## src/rtl/spi_byte_engine.sv

```systemverilog
// spi_byte_engine: SPI mode-0 (CPOL=0, CPHA=0) MSB-first master byte transceiver.
// Latency: done_o rises 1 + (2*DATA_W+1)*DIV clk_i cycles after the start_i edge.
// Backpressure: none. start_i is taken only in IDLE and is dropped otherwise (no queuing).
// Ports:
//   clk_i, rst_i         clock, asynchronous active-high reset
//   start_i, tx_data_i   start pulse and byte to send (latched when accepted)
//   cs_hold_i            sampled in the DONE cycle; 1 keeps cs_n_o asserted after the byte
//   miso_i               serial data from the slave
//   sclk_o, mosi_o       SPI clock (idle low) and serial data to the slave
//   cs_n_o               active-low chip select
//   busy_o, done_o       transfer in progress / one-cycle end-of-byte pulse
//   rx_data_o            received byte, updated in the DONE cycle and held otherwise
module spi_byte_engine #(
  parameter int DIV    = 4,
  parameter int DATA_W = 8
) (
  input  logic              clk_i,
  input  logic              rst_i,
  input  logic              start_i,
  input  logic [DATA_W-1:0] tx_data_i,
  input  logic              cs_hold_i,
  input  logic              miso_i,
  output logic              sclk_o,
  output logic              mosi_o,
  output logic              cs_n_o,
  output logic              busy_o,
  output logic              done_o,
  output logic [DATA_W-1:0] rx_data_o
);

  localparam int PH_W = (DIV > 2) ? $clog2(DIV) : 1;
  localparam int BC_W = (DATA_W > 2) ? $clog2(DATA_W) : 1;
  localparam logic [PH_W-1:0] PH_LAST = PH_W'(DIV - 1);
  localparam logic [BC_W-1:0] BC_LAST = BC_W'(DATA_W - 1);

  typedef enum logic [2:0] {
    IDLE,
    SETUP,
    SCK_HI,
    SCK_LO,
    DONE
  } state_t;

  state_t            state;
  logic [PH_W-1:0]   phase_cnt;
  logic [BC_W-1:0]   bit_cnt;
  logic [DATA_W-1:0] tx_sh;
  logic [DATA_W-1:0] rx_sh;
  logic              phase_end;

  assign phase_end = (phase_cnt == PH_LAST);

  always_ff @(posedge clk_i or posedge rst_i) begin
    if (rst_i) begin
      state     <= IDLE;
      phase_cnt <= '0;
      bit_cnt   <= '0;
      tx_sh     <= '0;
      rx_sh     <= '0;
      sclk_o    <= 1'b0;
      mosi_o    <= 1'b0;
      cs_n_o    <= 1'b1;
      busy_o    <= 1'b0;
      done_o    <= 1'b0;
      rx_data_o <= '0;
    end else begin
      case (state)
        IDLE: begin
          phase_cnt <= '0;
          if (start_i) begin
            tx_sh   <= tx_data_i;
            bit_cnt <= '0;
            state   <= SETUP;
            // cs_n_o may already be low from a held previous byte; driving 0 again keeps it glitch-free.
            cs_n_o  <= 1'b0;
            busy_o  <= 1'b1;
            sclk_o  <= 1'b0;
            mosi_o  <= tx_data_i[DATA_W-1];
          end
        end

        SETUP: begin
          if (phase_end) begin
            phase_cnt <= '0;
            state     <= SCK_HI;
            sclk_o    <= 1'b1;
            // Sample on the same edge that raises SCLK: the slave has had a full phase to settle.
            rx_sh     <= {rx_sh[DATA_W-2:0], miso_i};
          end else begin
            phase_cnt <= phase_cnt + 1'b1;
          end
        end

        SCK_HI: begin
          if (phase_end) begin
            phase_cnt <= '0;
            state     <= SCK_LO;
            sclk_o    <= 1'b0;
            // Advance MOSI on the falling edge; after the last bit it simply holds.
            if (bit_cnt != BC_LAST) begin
              tx_sh  <= tx_sh << 1;
              mosi_o <= tx_sh[DATA_W-2];
            end
          end else begin
            phase_cnt <= phase_cnt + 1'b1;
          end
        end

        SCK_LO: begin
          if (phase_end) begin
            phase_cnt <= '0;
            if (bit_cnt == BC_LAST) begin
              state     <= DONE;
              done_o    <= 1'b1;
              rx_data_o <= rx_sh;
            end else begin
              bit_cnt <= bit_cnt + 1'b1;
              state   <= SCK_HI;
              sclk_o  <= 1'b1;
              rx_sh   <= {rx_sh[DATA_W-2:0], miso_i};
            end
          end else begin
            phase_cnt <= phase_cnt + 1'b1;
          end
        end

        DONE: begin
          done_o <= 1'b0;
          busy_o <= 1'b0;
          state  <= IDLE;
          if (!cs_hold_i) begin
            cs_n_o <= 1'b1;
          end
        end

        default: begin
          state <= IDLE;
        end
      endcase
    end
  end

endmodule

```

## config.mk

```make
export PLATFORM = ihp-sg13g2
export DESIGN_NAME = spi_byte_engine
export DESIGN_NICKNAME = d
export VERILOG_FILES = /design/src/rtl/spi_byte_engine.sv
export SDC_FILE = /design/constraint.sdc
export NUM_CORES = 1
export LEC_CHECK = 0
export ABC_AREA = 1
export ABC_CLOCK_PERIOD_IN_PS = 1950
export CAP_MARGIN = 5
export CORE_MARGIN = 35
export CORE_UTILIZATION = 65
export DETAILED_ROUTE_END_ITERATION = 8
export DONT_BUFFER_PORTS = 1
export PLACE_DENSITY_LB_ADDON = 0.08
export SLEW_MARGIN = 20
export SYNTH_ARGS = -nofsm -noshare
export SYNTH_HDL_FRONTEND = slang
export SYNTH_SLANG_ARGS = --single-unit
```

## constraint.sdc

```tcl
create_clock -name clk_i -period 1.95 [get_ports clk_i]
set_input_delay 0.0975 -clock clk_i [delete_from_list [all_inputs] [get_ports clk_i]]
set_output_delay 0.0975 -clock clk_i [all_outputs]
set_load 0.01 [all_outputs]
```

==> run_results.csv, run 1 <==
group,metric,value,unit
critical_path,crit_path_end_kind,"flop",
timing,drv_fanout,0,
synthesis,synth_xor_area_share,0.473,%
detailed_routing,routed-via-count,1285,
detailed_routing,drt-initial-drc-count,92,
place,gp_congestion,0.478,
synthesis,yosys.cell_count.top_type,"nand2_1",
synthesis,synthMuxAreaShare,0,%
detailed_routing,dr.pass1.iters,4,
clocking,htree_levels,3,
status,outcome,"complete, no violations",
floorplanning,die_area,19300,um2
timing,setup_violations,0,
clocking,clk_pin_slew,0.06,ns
layout,antenna_cells,0,
floorplanning,io_pins,26,
clocking,cts_made_buffers,9,
timing,drv_slew,0,
synthesis,yosysTopAreaCell,"dfrbpq_1",
clocking,worstSkewPairLatency,0.24,ns
critical_path,r2r-end,"tx_sh[2]$_DFFE_PP0P_",
critical_path,cp_top_family,"simple AND/OR/NAND/NOR gates",
detailed_routing,wl_metal2,2990,um
clocking,cts_tree,"built",
place,io_buffers,0,
synthesis,synth-compound-area-share,12.3,%
layout,drive_gt1_share,11.0,%
critical_path,worst_setup_path_start_kind,"flop",
synthesis,avgSynthCellArea,15.7,um2
place,dp.cells,204,
timing,fmax,0.731,GHz
timing,finalSetupTns,0,ns
critical_path,worstPathArrival,1.48,ns
synthesis,ys_ff_latch,36,
power,power_density,377,nW/um2
critical_path,critPathBufInv,3,
global_routing,grt_max_degree,9,
layout,instances_no_fill,228,
timing,slew_headroom,88.5,%
hold_path,min_path_type,"primary input to async pin",
detailed_routing,wl_per_cell,23.1,um
detailed_routing,routed_wl,5270,um
floorplanning,coreArea,4410,um2
critical_path,crit_chain,"nor2_2 > nand3_1 > nand2_2 > inv_2 > nand2_2 > buf_1 > buf_1 > nand2_1 > o21ai_1",
global_routing,grt_remaining_overflow,0,
critical_path,worstSetupPathType,"flop to flop",
synthesis,netlist_area,3070,um2
timing,rsz0062_at_grt,"no",
power,p_leak,84.2,nW
critical_path,critical_path_peak_fanout,8,
synthesis,ys_types,22,
detailed_routing,dr_wl_metal4,94,um
floorplanning,tap_cells,0,
synthesis,ys_top_cells_by_count,"47 x nand2_1, 36 x dfrbpq_1, 29 x inv_1",
detailed_routing,wl_metal3,2190,um
clocking,cts.sinks,36,
global_routing,antenna_found_initial,0,
power,max-vdd-ir-drop,3400,uV
global_routing,grt_usage,3.79,%
critical_path,ff2ff_path_depth,9,
global_routing,grt_pass1_wl,8250,um
floorplanning,die_h,139,um
clocking,ctsLongestPathBuffers,2,
clocking,cts_setup_buffers,0,
timing,layout_min_cycle_time,1.37,ns
synthesis,synth_nets,209,
synthesis,ys_top_cells_by_area,"dfrbpq_1 57%, nand2_1 11%, o21ai_1 7.7%",
floorplanning,num_rows,17,
layout,area_growth,9.75,%
global_routing,grt_pass1_vias,1319,
critical_path,ff2ff_setup_slack,0.58,ns
critical_path,r2r_start,"state[2]$_DFFE_PP0P_",
timing,worst_slew_pin_slew,0.288,ns
place,hpwl,3970,um
synthesis,synthCells,196,
synthesis,synth_top_cell_area_share,57.4,%
synthesis,yosys.area_share.simple,21.4,%
synthesis,ys_warn_count,1,
detailed_routing,viasPerCell,5.64,
synthesis,synth_comb_area_leader,"simple AND/OR/NAND/NOR gates",
detailed_routing,drc,0,
timing,finalHoldViolCount,0,
critical_path,slowest_delay,0.26,ns
synthesis,ys_seq_area_share,57.4,%
synthesis,synth_ff_type,"dfrbpq_1",
critical_path,cp_slowest_cell,"dfrbpq_1",
timing,clock_skew,0.00801,ns
job,maxCapViolCount,0,
layout,nets,239,
detailed_routing,routed.top_layer,"Metal4",
floorplanning,fp.dieW,139,um
floorplanning,initial_core_util,69.6,%
timing,period_share,70.1,%
critical_path,required,2.06,ns
detailed_routing,detail-route-antenna-nets,0,
clocking,ctsRootBufferMaster,"buf_2",
==> where the power goes <==
part | internal, W | switching, W | total [W]
Sequential | 0.000977 | 0.00000200 | 0.000979
Clock | 0.0000969 | 0.000161 | 0.000258
Combinational | 0.0000161 | 0.0000167 | 0.0000328
Total | 0.00109 | 0.000180 | 0.00127
==> metrics by stage <==
| stage | hold slack [ns] | utilization (%) | area, um2 | total power (W) | setup WS [ns] |
|---|---|---|---|---|---|
| global placement | 0.210 | 70.0 | 3090 | 0.00101 | 0.735 |
| detailed placement | 0.215 | 70.0 | 3090 | 0.00101 | 0.637 |
| CTS | 0.00197 | 76.1 | 3350 | 0.00128 | 0.616 |
| finish | 0.0714 | 76.4 | 3370 | 0.00127 | 0.582 |
| global route | 0.0592 | 76.4 | 3370 | 0.00130 | 0.508 |
| floorplan | 0.206 | - | 3070 | 0.00101 | 1.02 |
==> kinds of logic after synthesis <==
family          Yosys count
compound gates           41
xor+xnor                  1
buf+inv                  37
flops                    36
simple gates             81
==> what timing repair did <==
item / 4_1_cts / 5_1_grt
hold endpoints to repair: 10 / 1
hold buffers: 10 / 1
gates resized for setup: 0 / 0
==> how the worst max path moves through the flow <==
stage                         start                      to  slack (ns)  cells after the start
4_1_cts        state[2]$_DFFE_PP0P_    tx_sh[2]$_DFFE_PP0P_        0.62                      9
6_report       state[2]$_DFFE_PP0P_    tx_sh[2]$_DFFE_PP0P_        0.58                      9
2_1_floorplan                 rst_i  bit_cnt[0]$_DFFE_PP0P_        1.02                      1
3_5_place_dp   state[2]$_DFFE_PP0P_    tx_sh[2]$_DFFE_PP0P_        0.64                      9
3_3_place_gp   state[2]$_DFFE_PP0P_    tx_sh[2]$_DFFE_PP0P_        0.73                      9
5_1_grt        state[2]$_DFFE_PP0P_    tx_sh[0]$_DFFE_PP0P_        0.51                      9
==> flip-flops by register name (all words and copies together) (netlist names), 2 cells and up <==
register and count:
rx_sh 8, phase_cnt 2, bit_cnt 3, tx_sh 7
rx_data_o 8, state 3
==> final cells by class <==
cell class	instances	area (um2)
sequential	36	1760
multi-input combinational	123	1050
fill	194	1040
timing repair buffer	24	274
inverter	32	180
clock buffer	9	81.6
clock inverter	4	21.8
==> cells in the final DEF, fill, tap and decap left out <==
| cell type | synthesis | layout |
|---|---|---|
| a21o_1 | 1 | 1 |
| a21oi_1 | 13 | 13 |
| a22oi_1 | 1 | 1 |
| and2_1 | 1 | 1 |
| and3_1 | 1 | 1 |
| buf_1 | 1 | 13 |
| buf_2 | 1 | 9 |
| dfrbpq_1 | 36 | 36 |
| dlygate4sd3_1 | 0 | 11 |
| inv_1 | 29 | 33 |
| inv_2 | 3 | 3 |
| nand2_1 | 47 | 47 |
| nand2_2 | 8 | 8 |
| nand3_1 | 3 | 3 |
| nor2_1 | 13 | 13 |
| nor2_2 | 4 | 4 |
| nor2b_1 | 1 | 1 |
| nor3_1 | 2 | 2 |
| nor3_2 | 1 | 1 |
| o21ai_1 | 26 | 26 |
| xnor2_1 | 1 | 1 |
==> per-layer routing <==
| metal | track usage (%) | vias up |
|---|---|---|
| Metal5 | 0 | - |
| Metal4 | 0.0683 | 0 |
| Metal3 | 5.92 | 24 |
| Metal2 | 9.54 | 562 |
| Metal1 | - | 699 |
No activity file was read; power rests on OpenSTA's default activity.
==> inputs of run 2 (changes only) <==
--- a/config.mk
+++ b/config.mk
@@ -5,11 +5,12 @@
 export SDC_FILE = /design/constraint.sdc
 export NUM_CORES = 1
 export LEC_CHECK = 0
-export ABC_AREA = 1
-export ABC_CLOCK_PERIOD_IN_PS = 1950
+export ABC_AREA = 0
+export ABC_CLOCK_PERIOD_IN_PS = 1320
 export CAP_MARGIN = 5
+export CORE_ASPECT_RATIO = 0.8
 export CORE_MARGIN = 35
-export CORE_UTILIZATION = 65
+export CORE_UTILIZATION = 60
 export DETAILED_ROUTE_END_ITERATION = 8
 export DONT_BUFFER_PORTS = 1
 export PLACE_DENSITY_LB_ADDON = 0.08
==> constraint.sdc (replaced) <==
create_clock -name clk_i -period 1.32 [get_ports clk_i]
set_input_delay 0.066 -clock clk_i [delete_from_list [all_inputs] [get_ports clk_i]]
set_output_delay 0.066 -clock clk_i [all_outputs]
set_load 0.01 [all_outputs]
==> run_results.csv, run 2 <==
group,metric,value,unit
clocking,htree_levels,3,
timing,drv_slew,0,
global_routing,grt_max_degree,9,
synthesis,avgSynthCellArea,22.6,um2
critical_path,crit_path_end,"rx_data_o[0]$_DFFE_PP0P_",
layout,layout_common_cells,"36 x dfrbpq_1, 32 x mux2_1, 16 x buf_1",
layout,nets,173,
synthesis,ys_top_cells_by_area,"dfrbpq_1 59%, mux2_1 19%, o21ai_1 3.0%",
detailed_routing,dr.pass1.iters,4,
place,hpwl,3750,um
clocking,postCtsResizedCells,0,
detailed_routing,detail-route-antenna-nets,0,
layout,antenna_cells,0,
clocking,ctsRootBufferMaster,"buf_4",
synthesis,synth_ff_type,"dfrbpq_1",
timing,drv_fanout,0,
critical_path,r2r-end,"rx_data_o[0]$_DFFE_PP0P_",
floorplanning,die_h,133,um
place,io_buffers,0,
global_routing,grt_pass1_vias,1108,
layout,drive_gt1_share,8.64,%
clocking,clk_pin_slew,0.04,ns
global_routing,grt_remaining_overflow,0,
power,p_leak,96.9,nW
critical_path,worstSetupPathType,"flop to flop",
detailed_routing,drt-initial-drc-count,92,
floorplanning,initial_core_util,67.2,%
timing,slew_headroom,88.1,%
synthesis,synthCells,133,
synthesis,yosys.cell_count.top_type,"dfrbpq_1",
synthesis,yosysTopAreaCell,"dfrbpq_1",
layout,final_area,3230,um2
layout,fillers,197,
detailed_routing,routed_wl,4940,um
synthesis,ys_types,25,
place,postPlaceCellArea,3020,um2
clocking,cts_tree,"built",
critical_path,ff2ff_path_depth,4,
critical_path,crit_path_start,"state[1]$_DFFE_PP0P_",
synthesis,synth_nets,146,
global_routing,antenna_found_initial,0,
clocking,ctsLongestPathBuffers,2,
synthesis,ys_seq_area_share,58.8,%
global_routing,grt_pass1_wl,7350,um
floorplanning,num_rows,15,
place,gp_congestion,0.500,
job,maxCapViolCount,0,
timing,period_share,92.2,%
global_routing,grt_usage,3.41,%
detailed_routing,routed-via-count,1060,
floorplanning,coreArea,4460,um2
place,post-place-ws,0.00779,ns
detailed_routing,wl_per_cell,30.5,um
critical_path,ff2ff_setup_slack,0.10,ns
status,outcome,"complete, no violations",
critical_path,crit_path_end_kind,"flop",
timing,clock_skew,0.00731,ns
synthesis,synth_top_cell_area_share,58.8,%
critical_path,worst_setup_path_start_kind,"flop",
synthesis,ys_ff_latch,36,
timing,finalHoldViolCount,0,
timing,worst_slew_pin_slew,0.298,ns
timing,finalSetupTns,0,ns
layout,reg_top3,"rx_data_o: 8 flops, rx_sh: 8 flops, tx_sh: 7 flops",
layout,final_common_cell,"dfrbpq_1",
floorplanning,io_pins,26,
clocking,cts.sinks,36,
floorplanning,die_area,19900,um2
clocking,cts_made_buffers,9,
timing,layout_min_cycle_time,1.22,ns
critical_path,r2r_start,"state[1]$_DFFE_PP0P_",
clocking,worstSkewPairLatency,0.22,ns
critical_path,critical_path_peak_fanout,8,
power,power_density,1090,nW/um2
power,max-vdd-ir-drop,8530,uV
synthesis,ys_top_cells_by_count,"36 x dfrbpq_1, 32 x mux2_1, 10 x o21ai_1",
layout,area_growth,7.80,%
hold_path,min_path_type,"primary input to flop",
floorplanning,tap_cells,0,
critical_path,worstPathArrival,1.32,ns
detailed_routing,viasPerCell,6.54,
synthesis,netlist_area,3000,um2
timing,setup_ws,0.103,ns
floorplanning,fp.dieW,149,um
detailed_routing,drc,0,
critical_path,required,1.42,ns
timing,rsz0062_at_grt,"no",
synthesis,ys_warn_count,1,
timing,setup_violations,0,
timing,fmax,0.822,GHz
-- run 2: repair_timing --
action                                  CTS  global route
hold buffers                              3             0
setup buffers                             0             1
pin swaps                                 1             1
hold endpoints to repair                  3             0
endpoints found under the setup margin    1             8
-- run 2: worst min path at each step --
stage                      start                   end  cells after the start  slack [ns]
global route        tx_data_i[0]  tx_sh[0]$_DFFE_PP0P_                      2        0.03
global placement         start_i    busy_o$_DFFE_PP0P_                      2        0.20
finish              tx_data_i[0]  tx_sh[0]$_DFFE_PP0P_                      2        0.05
floorplan                start_i    busy_o$_DFFE_PP0P_                      2        0.18
CTS                 tx_data_i[0]  tx_sh[0]$_DFFE_PP0P_                      2        0.04
detailed placement        miso_i  rx_sh[0]$_DFFE_PP0P_                      1        0.20
-- run 2: power by group --
part	switching (W)	internal [W]
logic	0.000335	0.000457
registers	0.000201	0.00204
clock network	0.000250	0.000259
-- run 2: area by class of cell --
class | count | area, um2 | share of cell area (%)
Sequential cell | 36 | 1760 | 54.5
Multi-Input combinational cell | 83 | 1080 | 33.4
Timing Repair Buffer | 21 | 189 | 5.84
Clock buffer | 9 | 131 | 4.04
Inverter | 9 | 49.0 | 1.52
Clock inverter | 4 | 21.8 | 0.673
-- run 2: metrics by stage --
stage          util, %  std cells  hold slack (ns)  power, W
3_5_place_dp      67.6        145            0.197   0.00304
6_report          72.4        162           0.0490   0.00354
2_1_floorplan        -        133            0.182   0.00286
4_1_cts           72.1        161           0.0361   0.00355
3_3_place_gp      67.6        145            0.196   0.00300
5_1_grt           72.4        162           0.0334   0.00370
-- run 2: cell families after synthesis --
family	after synthesis	share of synthesized area [%]
AO/OA/AOI/OAI	19	6.29
AND/OR/NAND/NOR	32	10.3
buffers and inverters	14	5.20
flip-flops	36	58.8
multiplexers	32	19.4
-- run 2: metal layers --
metal   up-vias  GRT usage (%)  wire length, um
Metal1      556              -                -
Metal3       16           6.36             2410
Metal2      488           7.34             2490
Metal5        -              0                0
Metal4        0              0               40
-- run 2: worst max-delay path, stage by stage, from the launching register on --
cell      delay, ns
dfrbpq_1       0.25
nand4_1        0.29
nor3_2         0.17
buf_2          0.19
mux2_1         0.19
==> inputs of run 3 (changes only) <==
--- a/config.mk
+++ b/config.mk
@@ -9,7 +9,7 @@
 export ABC_CLOCK_PERIOD_IN_PS = 1320
 export CAP_MARGIN = 5
 export CORE_ASPECT_RATIO = 0.8
-export CORE_MARGIN = 35
+export CORE_MARGIN = 30
 export CORE_UTILIZATION = 60
 export DETAILED_ROUTE_END_ITERATION = 8
 export DONT_BUFFER_PORTS = 1
==> run_results.csv, run 3 (synthesis results as in run 2) <==
group,metric,value,unit
critical_path,critical_path_peak_fanout,8,
timing,setup_ws,0.155,ns
timing,clock_skew,0.00183,ns
timing,fmax,0.858,GHz
place,post-place-ws,0.0365,ns
floorplanning,coreArea,4760,um2
power,power_density,1080,nW/um2
critical_path,crit_path_end_kind,"flop",
layout,drive_gt1_share,9.32,%
clocking,cts_made_buffers,9,
floorplanning,io_pins,26,
global_routing,grt_max_degree,9,
detailed_routing,routed_wl,4480,um
timing,setup_violations,0,
clocking,ctsRootBufferMaster,"buf_4",
detailed_routing,wl_per_cell,27.8,um
detailed_routing,dr_wl_metal4,52,um
job,maxCapViolCount,0,
place,io_buffers,0,
layout,reg_top3,"rx_data_o: 8 flops, rx_sh: 8 flops, tx_sh: 7 flops",
detailed_routing,dr.pass1.iters,4,
detailed_routing,drc,0,
clocking,postCtsResizedCells,0,
timing,finalSetupTns,0,ns
global_routing,grt_remaining_overflow,0,
detailed_routing,detail-route-antenna-nets,0,
global_routing,grt_pass1_wl,7140,um
layout,final_common_cell,"dfrbpq_1",
clocking,clk_pin_slew,0.04,ns
power,max-vdd-ir-drop,4200,uV
timing,period_share,88.3,%
status,outcome,"complete, no violations",
clocking,ctsLongestPathBuffers,2,
layout,nets,172,
clocking,cts.sinks,36,
timing,layout_min_cycle_time,1.16,ns
timing,drv_slew,0,
floorplanning,fp.dieW,139,um
timing,worst_slew_pin_slew,0.246,ns
floorplanning,num_rows,16,
floorplanning,tap_cells,0,
clocking,htree_levels,3,
detailed_routing,routed-via-count,1036,
global_routing,grt_usage,3.77,%
hold_path,min_path_type,"primary input to flop",
timing,slew_headroom,90.2,%
detailed_routing,wl_metal3,2130,um
layout,antenna_cells,0,
detailed_routing,drt-initial-drc-count,47,
floorplanning,die_h,123,um
clocking,cts_tree,"built",
place,gp_congestion,0.500,
global_routing,antenna_found_initial,0,
floorplanning,initial_core_util,63.0,%
global_routing,grt_pass1_vias,1108,
timing,drv_fanout,0,
layout,layout_common_cells,"36 x dfrbpq_1, 32 x mux2_1, 14 x buf_1",
floorplanning,die_area,17100,um2
critical_path,worstSetupPathType,"flop to flop",
detailed_routing,wl_metal2,2290,um
power,p_leak,113,nW
place,hpwl,3490,um
critical_path,worstPathArrival,1.26,ns
detailed_routing,viasPerCell,6.43,
timing,finalHoldViolCount,0,
critical_path,worst_setup_path_start_kind,"flop",
clocking,worstSkewPairLatency,0.22,ns
critical_path,required,1.42,ns
timing,rsz0062_at_grt,"no",
layout,area_growth,7.62,%
[run 3: critical path: stages (launching register included)]
cell and delay (ns):
dfrbpq_1 0.18, buf_1 0.12, nand3_1 0.21, nor3_2 0.10, buf_1 0.22, mux2_1 0.21
[run 3: final cells by class]
type,count,area (um2)
Multi-Input combinational cell,83,1080
Inverter,9,49.0
Fill cell,227,1530
Clock buffer,9,131
Clock inverter,4,21.8
Timing Repair Buffer,20,183
Sequential cell,36,1760
[run 3: stage by stage]
| stage | total power (W) | instance area (um2) | utilization (%) | cells | hold slack, ns |
|---|---|---|---|---|---|
| 3_5_place_dp | 0.00302 | 3010 | 63.3 | 144 | 0.203 |
| 6_report | 0.00350 | 3230 | 67.8 | 161 | 0.0375 |
| 2_1_floorplan | 0.00286 | 3000 | - | 133 | 0.182 |
| 5_1_grt | 0.00368 | 3230 | 67.8 | 161 | 0.0240 |
| 3_3_place_gp | 0.00298 | 3010 | 63.3 | 144 | 0.199 |
| 4_1_cts | 0.00352 | 3210 | 67.5 | 160 | 0.0379 |
[run 3: final timing paths]
| check | start | to | slack, ns | cells past startpoint |
|---|---|---|---|---|
| min | start_i | state[0]$_DFFE_PP0P_ | 0.04 | 2 |
| max | phase_cnt[1]$_DFFE_PP0P_ | rx_sh[4]$_DFFE_PP0P_ | 0.16 | 5 |
| max reg2reg | phase_cnt[1]$_DFFE_PP0P_ | rx_sh[4]$_DFFE_PP0P_ | 0.16 | 5 |
| min reg2reg | cs_n_o$_DFFE_PP1P_ | cs_n_o$_DFFE_PP1P_ | 0.31 | 2 |
| max in group asynchronous | rst_i | rx_sh[0]$_DFFE_PP0P_ | 0.82 | 3 |
| min in group asynchronous | rst_i | mosi_o$_DFFE_PP0P_ | 0.10 | 1 |
[run 3: timing repair]
item,4_1_cts,5_1_grt
setup endpoints to repair,0,8
endpoints found under the hold margin,3,0
hold buffers,3,0
setup buffers,0,1
[run 3: where the power goes]
part           switching (W)  internal, W
logic               0.000310     0.000450
clock network       0.000238     0.000258
registers           0.000207      0.00204
total               0.000755      0.00274
[run 3: per-layer routing]
layer	share of wire (%)	vias to the layer above	GRT usage, %
Metal4	1.2	2	0
Metal3	48	14	6.63
Metal5	0.18	-	0
Metal1	-	557	-
Metal2	51	463	8.66
